### src/rtl/fht_frame_ctrl.sv
// fht_frame_ctrl: frames ADC samples into the four FHT banks,
// kicks off the transform and unloads result rows with backpressure.
module fht_frame_ctrl #(
  parameter int D_BIT     = 16,
  parameter int A_BIT     = 8,
  parameter int ADC_WIDTH = 12,
  parameter int RD_LAT    = 2
) (
  input  logic                 iCLK,
  input  logic                 iRESET,
  input  logic [ADC_WIDTH-1:0] iADC_DATA,
  input  logic                 iADC_VALID,
  output logic                 oADC_READY,
  output logic [3:0]           oWE,
  output logic [D_BIT-1:0]     oDATA,
  output logic [A_BIT-1:0]     oADDR_WR,
  output logic                 oSTART,
  input  logic                 iRDY,
  output logic [A_BIT-1:0]     oADDR_RD,
  input  logic [D_BIT-1:0]     iRAM_DATA_0,
  input  logic [D_BIT-1:0]     iRAM_DATA_1,
  input  logic [D_BIT-1:0]     iRAM_DATA_2,
  input  logic [D_BIT-1:0]     iRAM_DATA_3,
  output logic [D_BIT-1:0]     oOUT_DATA_0,
  output logic [D_BIT-1:0]     oOUT_DATA_1,
  output logic [D_BIT-1:0]     oOUT_DATA_2,
  output logic [D_BIT-1:0]     oOUT_DATA_3,
  output logic                 oOUT_VALID,
  input  logic                 iOUT_READY,
  input  logic                 iBIT_REV,
  input  logic                 iABORT,
  output logic                 oBUSY
);

  localparam int SH = D_BIT - ADC_WIDTH - 1;
  localparam int LW = $clog2(RD_LAT + 2);

  typedef enum logic [2:0] {
    S_IDLE,
    S_LOAD,
    S_START,
    S_WAIT_LO,
    S_WAIT_HI,
    S_UNLOAD
  } state_t;

  state_t               state_q, state_d;
  logic [A_BIT+1:0]     k_q, k_d;
  logic [A_BIT-1:0]     r_q, r_d;
  logic [LW-1:0]        lat_q, lat_d;
  logic                 rev_q, rev_d;
  logic                 abort_q, abort_d;
  logic [3:0]           we_q, we_d;
  logic [D_BIT-1:0]     data_q, data_d;
  logic [A_BIT-1:0]     addr_wr_q, addr_wr_d;
  logic                 start_q, start_d;
  logic [A_BIT-1:0]     addr_rd_q, addr_rd_d;
  logic [D_BIT-1:0]     out0_q, out0_d;
  logic [D_BIT-1:0]     out1_q, out1_d;
  logic [D_BIT-1:0]     out2_q, out2_d;
  logic [D_BIT-1:0]     out3_q, out3_d;
  logic                 valid_q, valid_d;

  logic                 ready;
  logic                 accept;
  logic                 abort_any;
  logic [D_BIT-1:0]     ext;
  logic [D_BIT-1:0]     wdata;
  logic [A_BIT-1:0]     r_nxt;

  // Row counter to RAM row, optionally bit-reversed.
  function automatic logic [A_BIT-1:0] row_addr(
    input logic [A_BIT-1:0] rr,
    input logic             rev
  );
    logic [A_BIT-1:0] b;
    for (int i = 0; i < A_BIT; i++) begin
      b[i] = rr[A_BIT-1-i];
    end
    return rev ? b : rr;
  endfunction

  // Sample acceptance and fixed-point write formatting.
  always_comb begin
    ready = (state_q == S_IDLE) || (state_q == S_LOAD);
    accept = iADC_VALID && ready &&
             !(iABORT && (state_q == S_LOAD));
    ext = {{(D_BIT-ADC_WIDTH){iADC_DATA[ADC_WIDTH-1]}}, iADC_DATA};
    wdata = ext << SH;
    abort_any = abort_q || iABORT;
    r_nxt = r_q + 1'b1;
  end

  // Next-state and next-output computation for the frame FSM.
  always_comb begin
    state_d   = state_q;
    k_d       = k_q;
    r_d       = r_q;
    lat_d     = lat_q;
    rev_d     = rev_q;
    abort_d   = abort_q;
    we_d      = '0;
    data_d    = data_q;
    addr_wr_d = addr_wr_q;
    start_d   = 1'b0;
    addr_rd_d = addr_rd_q;
    out0_d    = out0_q;
    out1_d    = out1_q;
    out2_d    = out2_q;
    out3_d    = out3_q;
    valid_d   = valid_q;

    if (accept) begin
      we_d      = 4'b0001 << k_q[1:0];
      data_d    = wdata;
      addr_wr_d = k_q[A_BIT+1:2];
    end

    unique case (state_q)
      S_IDLE: begin
        abort_d = 1'b0;
        if (accept) begin
          state_d = S_LOAD;
          k_d     = k_q + 1'b1;
        end
      end
      S_LOAD: begin
        if (iABORT) begin
          state_d = S_IDLE;
          k_d     = '0;
        end else if (accept) begin
          if (k_q == '1) begin
            state_d = S_START;
            k_d     = '0;
          end else begin
            k_d = k_q + 1'b1;
          end
        end
      end
      S_START: begin
        start_d = 1'b1;
        abort_d = abort_any;
        state_d = S_WAIT_LO;
      end
      S_WAIT_LO: begin
        abort_d = abort_any;
        if (!iRDY) begin
          state_d = S_WAIT_HI;
        end
      end
      S_WAIT_HI: begin
        abort_d = abort_any;
        if (iRDY) begin
          abort_d = 1'b0;
          if (abort_any) begin
            state_d = S_IDLE;
          end else begin
            state_d   = S_UNLOAD;
            r_d       = '0;
            rev_d     = iBIT_REV;
            addr_rd_d = '0;
            lat_d     = LW'(RD_LAT);
            valid_d   = 1'b0;
          end
        end
      end
      S_UNLOAD: begin
        if (iABORT) begin
          state_d   = S_IDLE;
          r_d       = '0;
          lat_d     = '0;
          valid_d   = 1'b0;
          addr_rd_d = '0;
        end else if (valid_q) begin
          if (iOUT_READY) begin
            valid_d = 1'b0;
            if (r_q == '1) begin
              state_d   = S_IDLE;
              r_d       = '0;
              addr_rd_d = '0;
            end else begin
              r_d       = r_nxt;
              addr_rd_d = row_addr(r_nxt, rev_q);
              lat_d     = LW'(RD_LAT);
            end
          end
        end else if (lat_q == '0) begin
          out0_d  = iRAM_DATA_0;
          out1_d  = iRAM_DATA_1;
          out2_d  = iRAM_DATA_2;
          out3_d  = iRAM_DATA_3;
          valid_d = 1'b1;
        end else begin
          lat_d = lat_q - 1'b1;
        end
      end
      default: begin
        state_d = S_IDLE;
      end
    endcase
  end

  // State and registered outputs, synchronous reset.
  always_ff @(posedge iCLK) begin
    if (iRESET) begin
      state_q   <= S_IDLE;
      k_q       <= '0;
      r_q       <= '0;
      lat_q     <= '0;
      rev_q     <= 1'b0;
      abort_q   <= 1'b0;
      we_q      <= '0;
      data_q    <= '0;
      addr_wr_q <= '0;
      start_q   <= 1'b0;
      addr_rd_q <= '0;
      out0_q    <= '0;
      out1_q    <= '0;
      out2_q    <= '0;
      out3_q    <= '0;
      valid_q   <= 1'b0;
    end else begin
      state_q   <= state_d;
      k_q       <= k_d;
      r_q       <= r_d;
      lat_q     <= lat_d;
      rev_q     <= rev_d;
      abort_q   <= abort_d;
      we_q      <= we_d;
      data_q    <= data_d;
      addr_wr_q <= addr_wr_d;
      start_q   <= start_d;
      addr_rd_q <= addr_rd_d;
      out0_q    <= out0_d;
      out1_q    <= out1_d;
      out2_q    <= out2_d;
      out3_q    <= out3_d;
      valid_q   <= valid_d;
    end
  end

  assign oADC_READY  = ready;
  assign oBUSY       = (state_q != S_IDLE);
  assign oWE         = we_q;
  assign oDATA       = data_q;
  assign oADDR_WR    = addr_wr_q;
  assign oSTART      = start_q;
  assign oADDR_RD    = addr_rd_q;
  assign oOUT_DATA_0 = out0_q;
  assign oOUT_DATA_1 = out1_q;
  assign oOUT_DATA_2 = out2_q;
  assign oOUT_DATA_3 = out3_q;
  assign oOUT_VALID  = valid_q;

endmodule

### config.mk
export PLATFORM = ihp-sg13g2
export DESIGN_NAME = fht_frame_ctrl
export DESIGN_NICKNAME = d
export VERILOG_FILES = /design/src/rtl/fht_frame_ctrl.sv
export SDC_FILE = /design/constraint.sdc
export NUM_CORES = 1
export LEC_CHECK = 0
export BUFFER_PORTS_ARGS = -buffer_cell sg13g2_buf_2
export CORE_UTILIZATION = 40
export DETAILED_ROUTE_END_ITERATION = 8
export PLACE_DENSITY_LB_ADDON = 0.3
export SLEW_MARGIN = 30
export SYNTH_ARGS = -nofsm -noshare
export SYNTH_HDL_FRONTEND = slang
export SYNTH_SLANG_ARGS = --single-unit
### constraint.sdc
create_clock -name iCLK -period 2 [get_ports iCLK]
set_input_delay 0.3 -clock iCLK [delete_from_list [all_inputs] [get_ports iCLK]]
set_output_delay 0.3 -clock iCLK [all_outputs]
set_load 0.01 [all_outputs]
### ihp-sg13g2_excerpts/config.mk
# Some lines of ihp-sg13g2/config.mk
# The design's config.mk overrides what is set with ?=.
export DONT_USE_CELLS += \
sg13g2_lgcp_1 \
sg13g2_sighold \
sg13g2_slgcp_1 \
sg13g2_dfrbp_2
export IO_PLACER_V ?= Metal2
export IO_PLACER_H ?= Metal3
export MIN_ROUTING_LAYER    ?= Metal2
export MAX_ROUTING_LAYER    ?= Metal5
### ihp-sg13g2_excerpts/tech.lef
# Some lines of ihp-sg13g2/lef/sg13g2_tech.lef
LAYER Metal1
  TYPE ROUTING ;
  DIRECTION HORIZONTAL ;
  PITCH 0.42 ;
  WIDTH 0.16 ;
END Metal1
LAYER Metal2
  TYPE ROUTING ;
  DIRECTION VERTICAL ;
  PITCH 0.48 ;
  WIDTH 0.20 ;
END Metal2
LAYER Metal3
  TYPE ROUTING ;
  DIRECTION HORIZONTAL ;
  PITCH 0.42 ;
  WIDTH 0.20 ;
END Metal3
LAYER Metal4
  TYPE ROUTING ;
  DIRECTION VERTICAL ;
  PITCH 0.48 ;
  WIDTH 0.20 ;
END Metal4
LAYER Metal5
  TYPE ROUTING ;
  DIRECTION HORIZONTAL ;
  PITCH 0.42 ;
  WIDTH 0.20 ;
END Metal5
# Some lines of ihp-sg13g2/lef/sg13g2_stdcell.lef
SITE CoreSite
  CLASS CORE ;
  SIZE 0.48 BY 3.78 ;
END CoreSite
### ihp-sg13g2_excerpts/setRC.tcl
# Some lines of ihp-sg13g2/setRC.tcl
# kohm/um and pF/um, for estimates until the routed wires are extracted.
set_layer_rc -layer Metal2 -resistance 2.53519E-03 -capacitance 1.69121E-04
set_layer_rc -layer Metal3 -resistance 1.54329E-03 -capacitance 1.82832E-04
set_layer_rc -layer Metal4 -resistance 6.31424E-04 -capacitance 1.66454E-04
set_layer_rc -layer Metal5 -resistance 6.84051E-04 -capacitance 8.57431E-05
set_wire_rc -signal -resistance 2.07259E-03 -capacitance 1.73072E-04
set_wire_rc -clock -resistance 2.48603E-03 -capacitance 1.44812E-04
### ihp-sg13g2_excerpts/cells.lib
/* Parts of the Liberty data used for synthesis and timing (excerpt, values as in the source).
   Cells: for some kinds of gate, the type with the most instances after synthesis of the first run.
   It also covers part of the worst setup path after layout of the first run. Some of that path's
   arcs have their delay table, with only the index points near the path's slews and loads. Other
   cells, attributes and tables are omitted. */
/* ihp-sg13g2/lib/sg13g2_stdcell_typ_1p20V_25C.lib */
library (sg13g2_stdcell_typ_1p20V_25C) {
  delay_model : table_lookup;
  capacitive_load_unit (1,pf);
  leakage_power_unit : "1pW";
  time_unit : "1ns";
  voltage_unit : "1V";
  input_threshold_pct_fall : 50;
  input_threshold_pct_rise : 50;
  nom_temperature : 25;
  nom_voltage : 1.2;
  output_threshold_pct_fall : 50;
  output_threshold_pct_rise : 50;
  slew_lower_threshold_pct_fall : 20;
  slew_lower_threshold_pct_rise : 20;
  slew_upper_threshold_pct_fall : 80;
  slew_upper_threshold_pct_rise : 80;
  operating_conditions (sg13g2_stdcell_typ_1p20V_25C) {
    process : 1;
    temperature : 25;
    voltage : 1.2;
  }
  lu_table_template (TIMING_DELAY_7x7ds1) {
    variable_1 : input_net_transition;
    variable_2 : total_output_net_capacitance;
  }
  cell (sg13g2_a21oi_1) {
    area : 9.072;
    cell_leakage_power : 114.477;
    pin (Y) {
      direction : "output";
      function : "!((A1*A2)+B1)";
      max_capacitance : 0.3;
      timing () {
        related_pin : "A1";
        timing_sense : negative_unate;
        timing_type : combinational;
        cell_rise (TIMING_DELAY_7x7ds1) {
          index_1 ("0.0186, 0.0966");
          index_2 ("0.001, 0.0234");
          values ( \
            "0.0469102, 0.178703", \
            "0.0726478, 0.211162" \
          );
        }
      }
    }
    pin (A1) {
      direction : "input";
      capacitance : 0.00301392;
    }
    pin (A2) {
      direction : "input";
      capacitance : 0.00304949;
    }
    pin (B1) {
      direction : "input";
      capacitance : 0.00287829;
    }
  }
  cell (sg13g2_and2_1) {
    area : 9.072;
    pin (X) {
      direction : "output";
      function : "(A*B)";
      max_capacitance : 0.3;
      timing () {
        related_pin : "B";
        timing_sense : positive_unate;
        timing_type : combinational;
        cell_rise (TIMING_DELAY_7x7ds1) {
          index_1 ("0.0966, 0.174");
          index_2 ("0.0234, 0.039");
          values ( \
            "0.171414, 0.21506", \
            "0.19369, 0.237393" \
          );
        }
      }
    }
    pin (A) {
      direction : "input";
      capacitance : 0.00254256;
    }
    pin (B) {
      direction : "input";
      capacitance : 0.00253612;
    }
  }
  cell (sg13g2_buf_1) {
    area : 7.2576;
    pin (X) {
      direction : "output";
      function : "A";
      max_capacitance : 0.3;
      timing () {
        related_pin : "A";
        timing_sense : positive_unate;
        timing_type : combinational;
        cell_rise (TIMING_DELAY_7x7ds1) {
          index_1 ("0.0186, 0.0966, 0.174, 0.3294");
          index_2 ("0.0234, 0.039, 0.0648");
          values ( \
            "0.115315, 0.158891, 0.230819", \
            "0.149228, 0.192875, 0.26469", \
            "0.170779, 0.214343, 0.286279", \
            "0.202704, 0.246186, 0.317797" \
          );
        }
      }
    }
    pin (A) {
      direction : "input";
      capacitance : 0.00226339;
    }
  }
  cell (sg13g2_dfrbpq_1) {
    area : 48.9888;
    cell_leakage_power : 510.516;
    pin (Q) {
      direction : "output";
      function : "IQ";
      max_capacitance : 0.3;
    }
    pin (CLK) {
      direction : "input";
      capacitance : 0.00276968;
    }
    pin (D) {
      direction : "input";
      capacitance : 0.00141962;
    }
    pin (RESET_B) {
      direction : "input";
      capacitance : 0.00508666;
    }
    ff (IQ,IQN) {
      clear : "RESET_B'";
      clocked_on : "CLK";
      next_state : "D";
    }
  }
  cell (sg13g2_nand2_1) {
    area : 7.2576;
    cell_leakage_power : 81.2456;
    pin (Y) {
      direction : "output";
      function : "!(A*B)";
      max_capacitance : 0.3;
    }
    pin (A) {
      direction : "input";
      capacitance : 0.00288593;
    }
    pin (B) {
      direction : "input";
      capacitance : 0.00297812;
    }
  }
  cell (sg13g2_nor3_2) {
    area : 16.3296;
    pin (Y) {
      direction : "output";
      function : "!(A+B+C)";
      max_capacitance : 0.6;
      timing () {
        related_pin : "B";
        timing_sense : negative_unate;
        timing_type : combinational;
        cell_rise (TIMING_DELAY_7x7ds1) {
          index_1 ("0.0966, 0.174, 0.3294");
          index_2 ("0.001, 0.0468");
          values ( \
            "0.0892436, 0.298488", \
            "0.103805, 0.324675", \
            "0.121817, 0.374676" \
          );
        }
      }
    }
    pin (A) {
      direction : "input";
      capacitance : 0.00575969;
    }
    pin (B) {
      direction : "input";
      capacitance : 0.0057518;
    }
    pin (C) {
      direction : "input";
      capacitance : 0.00557185;
    }
  }
}
### Word-level counts from Yosys, hierarchy flattened

Index checks and enable logic that the tools add are counted.

| word-level totals | value |
|---|---|
| output and inout bits | 104 |
| word-level logic and storage cells | 112 |
| bits of input ports | 83 |
| bits in registers | 123 |

| operators by class | value |
|---|---|
| $add $sub $neg | 3 |
| reduce and logical (&&, ||, !) cells | 21 |
| mux-type cells | 48 |
| shift-type cells | 1 |
| equal/unequal tests | 19 |
| bitwise operators | 4 |

Operators with widths:

| operator | number |
|---|---|
| $mux 8 | 11 |
| $mux 10 | 4 |
| $mux 3 | 11 |
| $pmux 8 s2 | 2 |
| $pmux 10 s2 | 1 |
| $pmux 3 s6 | 1 |
| $mux 2 | 7 |
| $ne 3x3->1 const B | 4 |
| $ne 4x4->1 const B | 3 |
| $add 10x1->10 const B | 1 |
| $eq 10x10->1 const B | 1 |
| $reduce_and 3->1 | 3 |
| $add 8x1->8 const B | 1 |
| $eq 8x8->1 const B | 1 |
| $mux 1 | 8 |
| $ne 2x2->1 const B | 4 |
| $reduce_and 8->1 | 1 |
| $eq 3x2->1 const B | 2 |
| $eq 3x3->1 const B | 2 |
| $reduce_and 6->1 | 1 |
| $reduce_bool 3->1 | 2 |
| $reduce_and 5->1 | 1 |
| $not 1->1 | 4 |
| $pmux 2 s2 | 1 |
| other kinds (14) | 19 |

### Logic depth before layout (Yosys ltp)

Gate-level depths: netlist of the first run.

| depth | value |
|---|---|
| depth after elaboration | 7 |
| depth in mapped cells | 9 |
| gate-level depth less buffers | 5 |

### Worst setup path before layout of the first run

No wires, ideal clock.

| timing | value |
|---|---|
| path kind | flip-flop to flip-flop |
| start point | reg k_q[0] |
| end point | reg state_q[0] |
| setup time | 0.118 ns |
| data required time | 1.882 ns |
| arrival time | 1.074 ns |
| buffers on the path | 2 |
| stages on the path, launching flop included | 8 |
| slack | 0.808 ns |
| cell sequence | dfrbpq_1 and4_1 buf_2 and4_1 buf_2 and4_1 o21ai_1 mux2_1 |

| on the way | value |
|---|---|
| cells in the longest elaborated chain, start to end | 3 |

RTL lines:

| item | RTL line | text |
|---|---|---|
| start: declaration | 48 | `logic [A_BIT+1:0] k_q, k_d;` |
| start signal: assignment | 224 | `k_q <= k_d;` |
| $eq 10x10->1 | 132 | `if (k_q == '1) begin` |
| $ne 3x2->1 (no line) | -- |  |
| $reduce_and 8->1 (no line) | -- |  |
| end signal: assignment | 223 | `state_q <= state_d;` |
| end: declaration | 47 | `state_t state_q, state_d;` |

No other way between the ends.
A chain may end at the register's enable or synchronous reset.

### Worst setup path in the final report of the first run

| timing | value |
|---|---|
| start point | reg state_q[2] |
| end point | reg out0_q[3] (netlist: oOUT_DATA_0[3]) |

| on the way | value |
|---|---|
| cells in the longest elaborated chain, start to end | 2 |

RTL lines:

| item | RTL line | text |
|---|---|---|
| $eq 3x3->1 | 119 | `unique case (state_q)` |
| $reduce_and 4->1 (no line) | -- |  |
| end signal: assignment | 234 | `out0_q <= out0_d;` |
| end: declaration | 58 | `logic [D_BIT-1:0] out0_q, out0_d;` |

No other way between the ends.

### The excerpt's cells in the synthesized netlist of the first run

Cells by type:

| library cell | number | area of all instances (sq um) |
|---|---|---|
| nand2_1 | 184 | 1335.4 |
| dfrbpq_1 | 123 | 6025.6 |
| a21oi_1 | 99 | 898.1 |
| buf_1 | 24 | 174.2 |
| nor3_2 | 1 | 16.3 |
| and2_1 | 1 | 9.1 |
| types not in the excerpt (30) | 175 | 1928.6 |
| total | 607 | 10387.4 |

### Worst setup path after layout of the first run, arc by arc

Loads are pin plus wire capacitance. Wire resistance can move a delay away from a plain table lookup.

| start of the path | value |
|---|---|
| path kind | flip-flop to flip-flop |
| launch clock arrival | 0.3701 ns |

Arc by arc:

| library cell | timing arc | transitions | input wire delay (ns) | input transition (ns) | fanout | load (pF) | arc delay (ns) |
|---|---|---|---|---|---|---|---|
| dfrbpq_1 | CLK to Q | rise to rise | 0.0000 | 0.0245 | 6 | 0.0268 | 0.2338 |
| nand2b_1 | B to Y | rise to fall | 0.0002 | 0.1145 | 4 | 0.0184 | 0.1503 |
| nor3_2 | B to Y | fall to rise | 0.0002 | 0.1247 | 3 | 0.0118 | 0.1450 |
| and2_1 | B to X | rise to rise | 0.0001 | 0.1169 | 6 | 0.0303 | 0.1963 |
| buf_1 | A to X | rise to rise | 0.0006 | 0.1310 | 8 | 0.0339 | 0.1876 |
| buf_1 | A to X | rise to rise | 0.0002 | 0.1439 | 8 | 0.0362 | 0.1979 |
| nand2_1 | B to Y | rise to fall | 0.0006 | 0.1534 | 1 | 0.0053 | 0.0928 |
| a21oi_1 | A1 to Y | fall to rise | 0.0001 | 0.0557 | 1 | 0.0026 | 0.0687 |

| at the end point | value |
|---|---|
| arrival time | 1.6444 ns |
| data required time | 2.2387 ns |
| slack | 0.5943 ns |

==> run metrics, run 1 <==
status finished with violations; violated checks max-fanout violations; leakage dissipation around 780 nW; WP data arrival between 1.5 and 2 ns; Mapped Area between 10000 and 15000 um2; Detailed Route WL approximately 22000 um; max layer used Metal4; final hold slack slightly below 0.1 ns; Antenna Violating Nets Remaining 0; total track usage 0.0763; Tmin final roughly 1.4 ns; Post-Syn Instances 607; final period utilization 0.703; max-cap violation count 0; I/O Pins 187; first-pass GRT wire length roughly 34000 um; Metal3 wire len between 9000 and 10000 um; antenna cells 0; Final setup viols 0; Top FF cell, synth dfrbpq_1; Die Ht 196 um; critical path fanouts, max 8; post-CTS setup buffers 0; hold path depth 3; routed vias/inst 5.09; Hold EP oOUT_DATA_3[7]$_SDFFE_PP0P_; First-pass DRT Iterations 4; Unique masters post-synth 36; Metal2 wire length 12900 um; core area ~26000 um2; crit end category flip-flop; H-tree levels 5; nets roughly 1100; worst hold path class in2reg; Tightest Pin Transition between 0.3 and 0.4 ns; Max Slew Vio Count 0; root buffer cell buf_8; r2r setup slk 0.59 ns; Rows 42; Reg2Reg Depth 7; TritonCTS clock tree done; crit-path cells nand2b_1, nor3_2, and2_1, buf_1, buf_1, nand2_1, a21oi_1; largest net degree at the start of global routing 17; post_cts resized 0; Die Area around 38000 um2; antenna violations before repair 0; Worst-path clk slew ~0.020 ns; vias in the first global route slightly above 5000; setup ws final between 0.5 and 0.6 ns; Ys Warns 1; #FFs+latches synth 123; overflow left after global routing 0; pre-CTS setup slack 0.394 ns; Final Power between 7 and 8 mW; crit path kind reg2reg; RR Endpoint oOUT_DATA_0[3]$_SDFFE_PP0P_; total negative slack 0 ns; Metal4 wire len approximately 220 um; Clock Latency Late Sink about 0.37 ns; Layout area overhead 38.4%; final hold vios 0; DR iter-0 viols 149; Initial Utilization 0.407; Fmax slightly above 0.7 GHz; CTS Buf Count around 50; Via Count roughly 5000; DP HPWL 17300 um; RSZ-0062 raised after global routing false; Setup Skew between 0.01 and 0.015 ns; ratio of cells with drive above 1 in the final layout 0.253; Peak supply drop 0.0135 V; max-fanout violation count 1; Slew headroom 0.868; Worst R2R Start state_q[2]$_SDFFE_PP0P_; per-cell routed wire length 22.8 um; Worst EP required 2.24 ns; Tapcells 0; crit start category flip-flop; CTS Sinks 123; Port-buffer cells around 180; die width roughly 200 um; Slowest cell on crit path dfrbpq_1; PD cells roughly 510 nW/um2; worst hold start iRAM_DATA_3[7]; RD Place Congestion 0.552; CP peak stage delay approximately 0.23 ns; clock buffer depth 3; Crit path top cell by count buf_1; detailed-route DRC error count 0; Synth Area per Inst around 17 um2; sequential area share after synthesis 0.580; hold_buf cts 0
[metal layers]
layer / track usage / vias to the layer above
Metal2: 0.200 / 2193
Metal4: 0 / 0
Metal5: 0 / -
Metal1: - / 2711
Metal3: 0.114 / 44
[area by class of cell]
type                            count  area, um2
Tie cell                          126        914
Clock inverter                      5       27.2
Fill cell                        1429      11200
Clock buffer                       49       1500
Timing Repair Buffer              237       2060
Multi-Input combinational cell    419       3770
Inverter                           13       72.6
Sequential cell                   123       6030
[sequential cells by signal (all words and copies together), names as in the netlist, 2 cells and up]
signal / count
oOUT_DATA_0: 16
oOUT_DATA_1: 16
oOUT_DATA_2: 16
oOUT_DATA_3: 16
oDATA: 12
k_q: 10
oADDR_RD: 8
oADDR_WR: 8
r_q: 8
oWE: 4
state_q: 3
lat_q: 2
[Yosys cell counts, drive strengths merged (5+ instances only)]
library cell  instances  share of area
and4                  5         0.0070
nand3                10         0.0087
a21o                 21          0.026
nor4                  7         0.0084
dfrbpq              123           0.58
inv                  13         0.0070
mux2                  7          0.012
nor3                 11          0.010
a21oi                99          0.086
nor2                 27          0.020
o21ai                 8         0.0070
buf                  50          0.049
a221oi                5         0.0070
nand2b                5         0.0049
xor2                  9          0.013
nand2               184           0.13
[critical path, delay by kind of cell (launching register included)]
family                 cells  cell delay, ns
and+or+nand+nor            4            0.59
buffers and inverters      2            0.39
AOI/OAI and AO/OA          1            0.07
DFF                        1            0.23
[placed cells by master, fill, tap and decap left out, types with 5 or more instances in the layout]
| cell | Yosys | routed |
|---|---|---|
| buf_1 | 24 | 50 |
| buf_16 | 0 | 16 |
| a221oi_1 | 5 | 5 |
| buf_8 | 2 | 33 |
| nand2_1 | 184 | 184 |
| buf_2 | 12 | 187 |
| inv_1 | 12 | 17 |
| and4_1 | 5 | 5 |
| nor3_1 | 10 | 10 |
| dfrbpq_1 | 123 | 123 |
| nand3_1 | 10 | 10 |
| a21o_1 | 21 | 21 |
| o21ai_1 | 8 | 8 |
| tiehi | 1 | 123 |
| a21oi_1 | 99 | 99 |
| nor4_1 | 6 | 6 |
| nor2_1 | 23 | 23 |
| mux2_1 | 7 | 7 |
| xor2_1 | 9 | 9 |
[cells by family after synthesis]
family | share of synthesized area
AO/OA/AOI/OAI | 0.128
XOR/XNOR | 0.0182
buffers and inverters | 0.0555
other | 0.00140
multiplexers | 0.0122
AND/OR/NAND/NOR | 0.204
flip-flops | 0.580
[worst max path at each step]
stage,from,end,slack (ns),depth (start not counted)
after detailed placement,iABORT,oOUT_DATA_0[3]$_SDFFE_PP0P_,0.39,8
after floorplan,k_q[0]$_SDFFE_PP0P_,state_q[0]$_SDFFE_PP0P_,0.81,7
final,state_q[2]$_SDFFE_PP0P_,oOUT_DATA_0[3]$_SDFFE_PP0P_,0.59,7
after CTS,state_q[2]$_SDFFE_PP0P_,oOUT_DATA_0[3]$_SDFFE_PP0P_,0.55,7
after global routing,state_q[2]$_SDFFE_PP0P_,oOUT_DATA_0[2]$_SDFFE_PP0P_,0.42,7
after global placement,iABORT,oOUT_DATA_0[1]$_SDFFE_PP0P_,0.45,8
[through the flow]
step	cell area (um2)	instances	util
global placement	12800	918	0.503
global route	14400	972	0.563
finish	14400	972	0.563
detailed placement	12800	918	0.503
CTS	14400	972	0.563
floorplan	11300	731	-
[report_power, final]
group | switching [mW] | internal [mW]
Combinational | 0.334 | 0.200
Clock | 0.951 | 2.37
Sequential | 0.0436 | 3.46
Total | 1.33 | 6.04
(Power assumes the default switching activity.)
==> inputs of run 2 (changes only) <==
--- a/config.mk
+++ b/config.mk
@@ -5,6 +5,7 @@
 export SDC_FILE = /design/constraint.sdc
 export NUM_CORES = 1
 export LEC_CHECK = 0
+export ABC_AREA = 1
 export BUFFER_PORTS_ARGS = -buffer_cell sg13g2_buf_2
 export CORE_UTILIZATION = 40
 export DETAILED_ROUTE_END_ITERATION = 8
==> constraint.sdc (replaced) <==
create_clock -name iCLK -period 1.4 [get_ports iCLK]
set_input_delay 0.21 -clock iCLK [delete_from_list [all_inputs] [get_ports iCLK]]
set_output_delay 0.21 -clock iCLK [all_outputs]
set_load 0.01 [all_outputs]
==> run metrics, run 2 <==
Top FF cell, synth dfrbpq_1 (unchanged); critical path fanouts, max 8 (unchanged); Reg2Reg Depth 12 (was 7); per-cell routed wire length 21.5 um (was 22.8 um); Fmax 0.769 GHz (was 0.711 GHz); max-fanout violation count 1 (unchanged); Die Area 37900 um2 (was 38500 um2); Via Count 5031 (was 4948); largest net degree at the start of global routing 17 (unchanged); P_sw 2.30 mW (was 1.33 mW); Reg power frac 0.467 (was 0.476); Final setup viols 0 (unchanged); Fill cells 1325 (was 1429); hold path depth 3 (unchanged); Port-buffer cells 183 (unchanged); routed vias/inst 4.97 (was 5.09); vias in the first global route 5267 (was 5111); Comb pwr share 0.125 (was 0.073); Metal3 wire len 9740 um (was 9050 um); most common cell in the netlist dfrbpq_1 (was nand2_1); Tapcells 0 (unchanged); Post-Syn Instances 618 (was 607); XOR/XNOR Fraction of Synth Area 0.00855 (was 0.0182); hold_buf cts 0 (unchanged); worst hold path class in2reg (unchanged); top cell type's share of synthesized area 0.591 (was 0.580); Slew headroom 0.907 (was 0.868); Antenna Violating Nets Remaining 0 (unchanged); Critical Path End oOUT_DATA_1[4]$_SDFFE_PP0P_ (was oOUT_DATA_0[3]$_SDFFE_PP0P_); Tightest Pin Transition 0.233 ns (was 0.330 ns); leakage dissipation 731 nW (was 780 nW); Max Slew Vio Count 0 (unchanged); Die Ht 195 um (was 196 um); antenna violations before repair 0 (unchanged); violated checks max-fanout violations (unchanged); Detailed Route WL 21800 um (was 22100 um); die width 195 um (was 196 um); Post-Route Utilization 0.590 (was 0.563); Worst EP required 1.64 ns (was 2.24 ns); Rows 41 (was 42); nets 1092 (was 1052); r2r setup slk 0.1 ns (was 0.59 ns); Ys Warns 1 (unchanged); Net Sw Frac 0.200 (was 0.180); max-cap violation count 0 (unchanged); Worst R2R Start state_q[2]$_SDFFE_PP0P_ (unchanged); root buffer cell buf_8 (unchanged); Mapped Area 10200 um2 (was 10400 um2); DP HPWL 17300 um (about the same); most frequent cells in the layout buf_2, tiehi, dfrbpq_1 (was buf_2, nand2_1, dfrbpq_1, tiehi, a21oi_1); TritonCTS clock tree done (unchanged); Critical Path Start state_q[2]$_SDFFE_PP0P_ (unchanged); antenna cells 0 (unchanged); top cells by count, synth dfrbpq_1, inv_1, a21oi_1, o21ai_1, nand2_1 (was nand2_1, dfrbpq_1, a21oi_1, buf_1, nor2_1); status finished with violations (unchanged); Layout area overhead 43.0% (was 38.4%); Metal2 wire length 11800 um (was 12900 um); Final Power 11.5 mW (was 7.37 mW); RR Endpoint oOUT_DATA_1[4]$_SDFFE_PP0P_ (was oOUT_DATA_0[3]$_SDFFE_PP0P_); CTS Buf Count 49 (unchanged); clock buffer depth 3 (unchanged); PD cells 792 nW/um2 (was 513 nW/um2); Tmin final 1.30 ns (was 1.41 ns); Int Pwr 9.24 mW (was 6.04 mW); crit end category flip-flop (unchanged); max layer used Metal5 (was Metal4); detailed-route DRC error count 0 (unchanged); Worst-path clk slew 0.02 ns (about the same); Unique masters post-synth 31 (was 36); crit path kind reg2reg (unchanged); CTS Sinks 123 (unchanged); First-pass DRT Iterations 4 (unchanged); crit start category flip-flop (unchanged); I/O Pins 187 (unchanged); overflow left after global routing 0 (unchanged); sequential area share after synthesis 0.591 (was 0.580); final period utilization 0.929 (was 0.703); WP data arrival 1.54 ns (was 1.64 ns); total track usage 0.0770 (was 0.0763); Synth Area per Inst 16.5 um2 (was 17.1 um2); most common cell after layout, fill and taps aside buf_2 (unchanged); RD Place Congestion 0.545 (was 0.552); Clock Latency Late Sink 0.37 ns (about the same); DR iter-0 viols 253 (was 149); Simple-Gate Fraction of Synth Area 0.0965 (was 0.204); compound-gate portion of the synthesized area 0.200 (was 0.128); largest family of logic cells by synthesized area compound AO/OA/AOI/OAI gates (was simple AND/OR/NAND/NOR gates); ratio of cells with drive above 1 in the final layout 0.289 (was 0.253); Setup Skew 0.00570 ns (was 0.0142 ns); core area 24700 um2 (was 25500 um2); Inst Count DP 953 (was 918); #FFs+latches synth 123 (unchanged); mux contribution to synthesized area 0 (was 0.0122); final hold slack 0.0445 ns (was 0.0985 ns); top post-synthesis cells by area dfrbpq_1, a21oi_1, o21ai_1 (was dfrbpq_1, nand2_1, a21oi_1); clock network fraction of total power 0.408 (was 0.451); Peak supply drop 0.00958 V (was 0.0135 V); Yosys top cell by area dfrbpq_1 (unchanged); fin cells 1012 (was 972); Metal4 wire len 243 um (was 221 um); final hold vios 0 (unchanged); first-pass GRT wire length 33900 um (was 33700 um); Initial Utilization 0.413 (was 0.407); H-tree levels 5 (unchanged)
## run 2: changes by cell type in the layout (fill, tap and decap cells not counted), sizes merged, moves of 8 or more
cell,change
a21o,-19
nand2,-134
inv,+107
buf,+16
xor2,-8
o21ai,+95
## run 2: layout make-up
cell class	instances	area (um2)	area share
sequential	123	6030	0.414
timing repair buffer	253	2330	0.160
clock inverter	5	27.2	0.00187
multi-input combinational	336	3110	0.213
inverter	120	670	0.0459
tie	126	914	0.0627
clock buffer	49	1500	0.103
## run 2: cell families (layout without fill, tap and decap cells)
logic type / count (synthesis) / in the layout
XOR/XNOR: 6 / 6
AO/OA/AOI/OAI: 219 / 219
other: 2 / 126
flip-flops: 123 / 123
AND/OR/NAND/NOR: 111 / 111
buffers and inverters: 157 / 427
## run 2: routing by layer
layer	up-vias	track usage
Metal1	2782	-
Metal5	-	0
Metal4	2	0
Metal3	51	0.124
Metal2	2196	0.191
## run 2: how the worst min path moves through the flow
| stage | from | end | slack, ns |
|---|---|---|---|
| after global placement | oOUT_DATA_1[4]$_SDFFE_PP0P_ | oOUT_DATA_1[4]$_SDFFE_PP0P_ | 0.27 |
| final | iRAM_DATA_1[10] | oOUT_DATA_1[10]$_SDFFE_PP0P_ | 0.04 |
| after floorplan | k_q[3]$_SDFFE_PP0P_ | k_q[3]$_SDFFE_PP0P_ | 0.27 |
| after global routing | iADC_DATA[1] | oDATA[4]$_SDFFE_PP0P_ | 0.02 |
| after detailed placement | oOUT_DATA_2[14]$_SDFFE_PP0P_ | oOUT_DATA_2[14]$_SDFFE_PP0P_ | 0.28 |
| after CTS | iRAM_DATA_0[9] | oOUT_DATA_0[9]$_SDFFE_PP0P_ | 0.02 |
## run 2: metrics by stage
stage	TNS, ns	cell area [um2]	setup WS (ns)
5_1_grt	-0.0278	14600	-0.00772
3_5_place_dp	0	12900	0.0260
4_1_cts	0	14500	0.0102
3_3_place_gp	0	12900	0.0727
2_1_floorplan	0	11100	0.225
6_report	0	14600	0.0999
## run 2: worst max-delay path, cell delays in order (launching register included)
cell and delay [ns]:
dfrbpq_2 0.20, inv_2 0.05, nor2_2 0.06, inv_1 0.06
nor3_2 0.09, inv_2 0.05, nor3_2 0.11, nand2_2 0.08
buf_8 0.09, buf_2 0.11, buf_4 0.11, o21ai_1 0.09
a21oi_1 0.05
## run 2: repair_timing
action	CTS	global route
gates resized for setup	0	23
setup buffers	0	5
setup endpoints to repair	0	80
## run 2: power groups by stage
stage          sequential, mW  combinational, mW  clock [mW]
2_1_floorplan            5.44              0.799           0
3_3_place_gp             5.41               1.40           0
3_5_place_dp             5.42               1.41           0
4_1_cts                  5.38               1.42        4.77
6_report                 5.39               1.44        4.72
5_1_grt                  5.41               1.62        4.97
==> inputs of run 3 (changes only) <==
--- a/config.mk
+++ b/config.mk
@@ -9,7 +9,7 @@
 export BUFFER_PORTS_ARGS = -buffer_cell sg13g2_buf_2
 export CORE_UTILIZATION = 40
 export DETAILED_ROUTE_END_ITERATION = 8
-export PLACE_DENSITY_LB_ADDON = 0.3
+export PLACE_DENSITY = 0.72
 export SLEW_MARGIN = 30
 export SYNTH_ARGS = -nofsm -noshare
 export SYNTH_HDL_FRONTEND = slang
==> run metrics, run 3 (synthesized netlist as in run 2, its figures left out) <==
clock buffer depth 3 (unchanged); Tapcells 0 (unchanged); Clock Latency Late Sink 0.37 ns (about the same); overflow left after global routing 0 (unchanged); violated checks max-fanout violations (unchanged); first-pass GRT wire length 34900 um (was 33900 um); leakage dissipation 725 nW (was 731 nW); Slew headroom 0.894 (was 0.907); DR iter-0 viols 207 (was 253); Detailed Route WL 22300 um (was 21800 um); Peak supply drop 0.0119 V (was 0.00958 V); ratio of cells with drive above 1 in the final layout 0.283 (was 0.289); Final Power 11.6 mW (was 11.5 mW); Hold EP oOUT_DATA_3[10]$_SDFFE_PP0P_ (was oOUT_DATA_1[10]$_SDFFE_PP0P_); H-tree levels 5 (unchanged); CP peak stage delay 0.19 ns (was 0.20 ns); final hold vios 0 (unchanged); Max Slew Vio Count 0 (unchanged); Slowest cell on crit path dfrbpq_2 (unchanged); vias in the first global route 5205 (was 5267); DP HPWL 17600 um (was 17300 um); Tmin final 1.32 ns (was 1.30 ns); worst hold path class in2reg (unchanged); Die Ht 195 um (unchanged); CTS Buf Count 49 (unchanged); TritonCTS clock tree done (unchanged); Initial Utilization 0.413 (unchanged); per-cell routed wire length 21.8 um (was 21.5 um); antenna violations before repair 0 (unchanged); routed vias/inst 4.90 (was 4.97); status finished with violations (unchanged); final period utilization 0.941 (was 0.929); worst hold start iRAM_DATA_3[10] (was iRAM_DATA_1[10]); Port-buffer cells 183 (unchanged); crit end category flip-flop (unchanged); critical path fanouts, max 8 (unchanged); fin cells 1023 (was 1012); RR Endpoint oOUT_DATA_1[11]$_SDFFE_PP0P_ (was oOUT_DATA_1[4]$_SDFFE_PP0P_); RD Place Congestion 0.591 (was 0.545); Antenna Violating Nets Remaining 0 (unchanged); total track usage 0.0798 (was 0.0770); largest net degree at the start of global routing 17 (unchanged); crit-path cells inv_2, nor2_2, inv_2, nor3_2, inv_2, nor3_2, nand2_2, buf_8, buf_4, buf_2, o21ai_1, a21oi_1 (was inv_2, nor2_2, inv_1, nor3_2, inv_2, nor3_2, nand2_2, buf_8, buf_2, buf_4, o21ai_1, a21oi_1); Rows 41 (unchanged); Worst R2R Start state_q[2]$_SDFFE_PP0P_ (unchanged); hold path depth 3 (unchanged); Fmax 0.759 GHz (was 0.769 GHz); I/O Pins 187 (unchanged); detailed-route DRC error count 0 (unchanged); First-pass DRT Iterations 4 (unchanged); antenna cells 0 (unchanged); Fill cells 1331 (was 1325); core area 24700 um2 (unchanged); nets 1103 (was 1092); max-cap violation count 0 (unchanged); Tightest Pin Transition 0.267 ns (was 0.233 ns); most frequent cells in the layout buf_2, tiehi, dfrbpq_1 (unchanged); Via Count 5016 (was 5031); root buffer cell buf_8 (unchanged); Die Area 37900 um2 (unchanged); crit start category flip-flop (unchanged); CTS Sinks 123 (unchanged); Worst-path clk slew 0.02 ns (about the same); Worst EP required 1.64 ns (about the same); Crit path top cell by count inv_2; Reg2Reg Depth 12 (unchanged); most common cell after layout, fill and taps aside buf_2 (unchanged); Final setup viols 0 (unchanged); Setup Skew 0.0114 ns (was 0.00570 ns); Layout area overhead 43.9% (was 43.0%); r2r setup slk 0.08 ns (was 0.1 ns); PD cells 790 nW/um2 (was 792 nW/um2); WP data arrival 1.56 ns (was 1.54 ns); die width 195 um (unchanged); pre-CTS setup slack -0.0106 ns (was 0.0260 ns); Inst Count DP 959 (was 953); crit path kind reg2reg (unchanged); max-fanout violation count 1 (unchanged); setup ws final 0.0832 ns (was 0.0999 ns)
-- run 3: through the flow --
step / TNS (ns) / hold slack (ns) / util / instance area [um2]
after global placement: 0 / 0.273 / 0.525 / 13000
after detailed placement: -0.0106 / 0.277 / 0.525 / 13000
after global routing: -0.00725 / 0.000338 / 0.594 / 14700
final: 0 / 0.0396 / 0.594 / 14700
after floorplan: 0 / 0.267 / - / 11100
after CTS: 0 / 0.0120 / 0.588 / 14500
-- run 3: metal layers --
metal   wire, um  vias up  track usage
Metal3     10100       39        0.131
Metal5         0        -            0
Metal4       216        0            0
Metal2     12000     2182        0.196
Metal1         -     2795            -
-- run 3: critical path: cells and delay by family, from the launching register on --
family / cells / cell delay (ns)
compound gates: 2 / 0.17
buf+inv: 6 / 0.45
simple gates: 4 / 0.38
flops: 1 / 0.19
-- run 3: area by class of cell --
| type | count | area [um2] | area share |
|---|---|---|---|
| inverters | 120 | 670 | 0.0457 |
| clock buffers | 49 | 1500 | 0.103 |
| multi-input cells | 336 | 3110 | 0.212 |
| clock inverters | 5 | 27.2 | 0.00186 |
| flip-flops and latches | 123 | 6030 | 0.411 |
| repair buffers | 264 | 2410 | 0.164 |
| tie cells | 126 | 914 | 0.0624 |
-- run 3: worst max-delay path by stage --
stage                     depth (start not counted)                            to  slack (ns)                    start
after floorplan                                  10       state_q[2]$_SDFFE_PP0P_        0.23      r_q[0]$_SDFFE_PP0P_
after global placement                           11  oOUT_DATA_2[11]$_SDFFE_PP0P_        0.04  state_q[2]$_SDFFE_PP0P_
after detailed placement                         11  oOUT_DATA_1[11]$_SDFFE_PP0P_       -0.01  state_q[2]$_SDFFE_PP0P_
after CTS                                        12   oOUT_DATA_0[1]$_SDFFE_PP0P_        0.02  state_q[2]$_SDFFE_PP0P_
after global routing                              9       state_q[0]$_SDFFE_PP0P_      -0.007      k_q[1]$_SDFFE_PP0P_
final                                            12  oOUT_DATA_1[11]$_SDFFE_PP0P_        0.08  state_q[2]$_SDFFE_PP0P_
-- run 3: timing repair --
action / in CTS / in global routing
hold buffers: 0 / 2
pin swaps: 1 / 7
gates resized for setup: 1 / 13
setup buffers: 1 / 8
endpoints found under the hold margin: 0 / 2
endpoints found under the setup margin: 2 / 65
-- run 3: power by group --
group / total (mW) / internal, mW / switching (mW)
Sequential: 5.38 / 5.26 / 0.129
Clock: 4.72 / 3.39 / 1.32
Combinational: 1.49 / 0.625 / 0.866
Total: 11.6 / 9.27 / 2.32
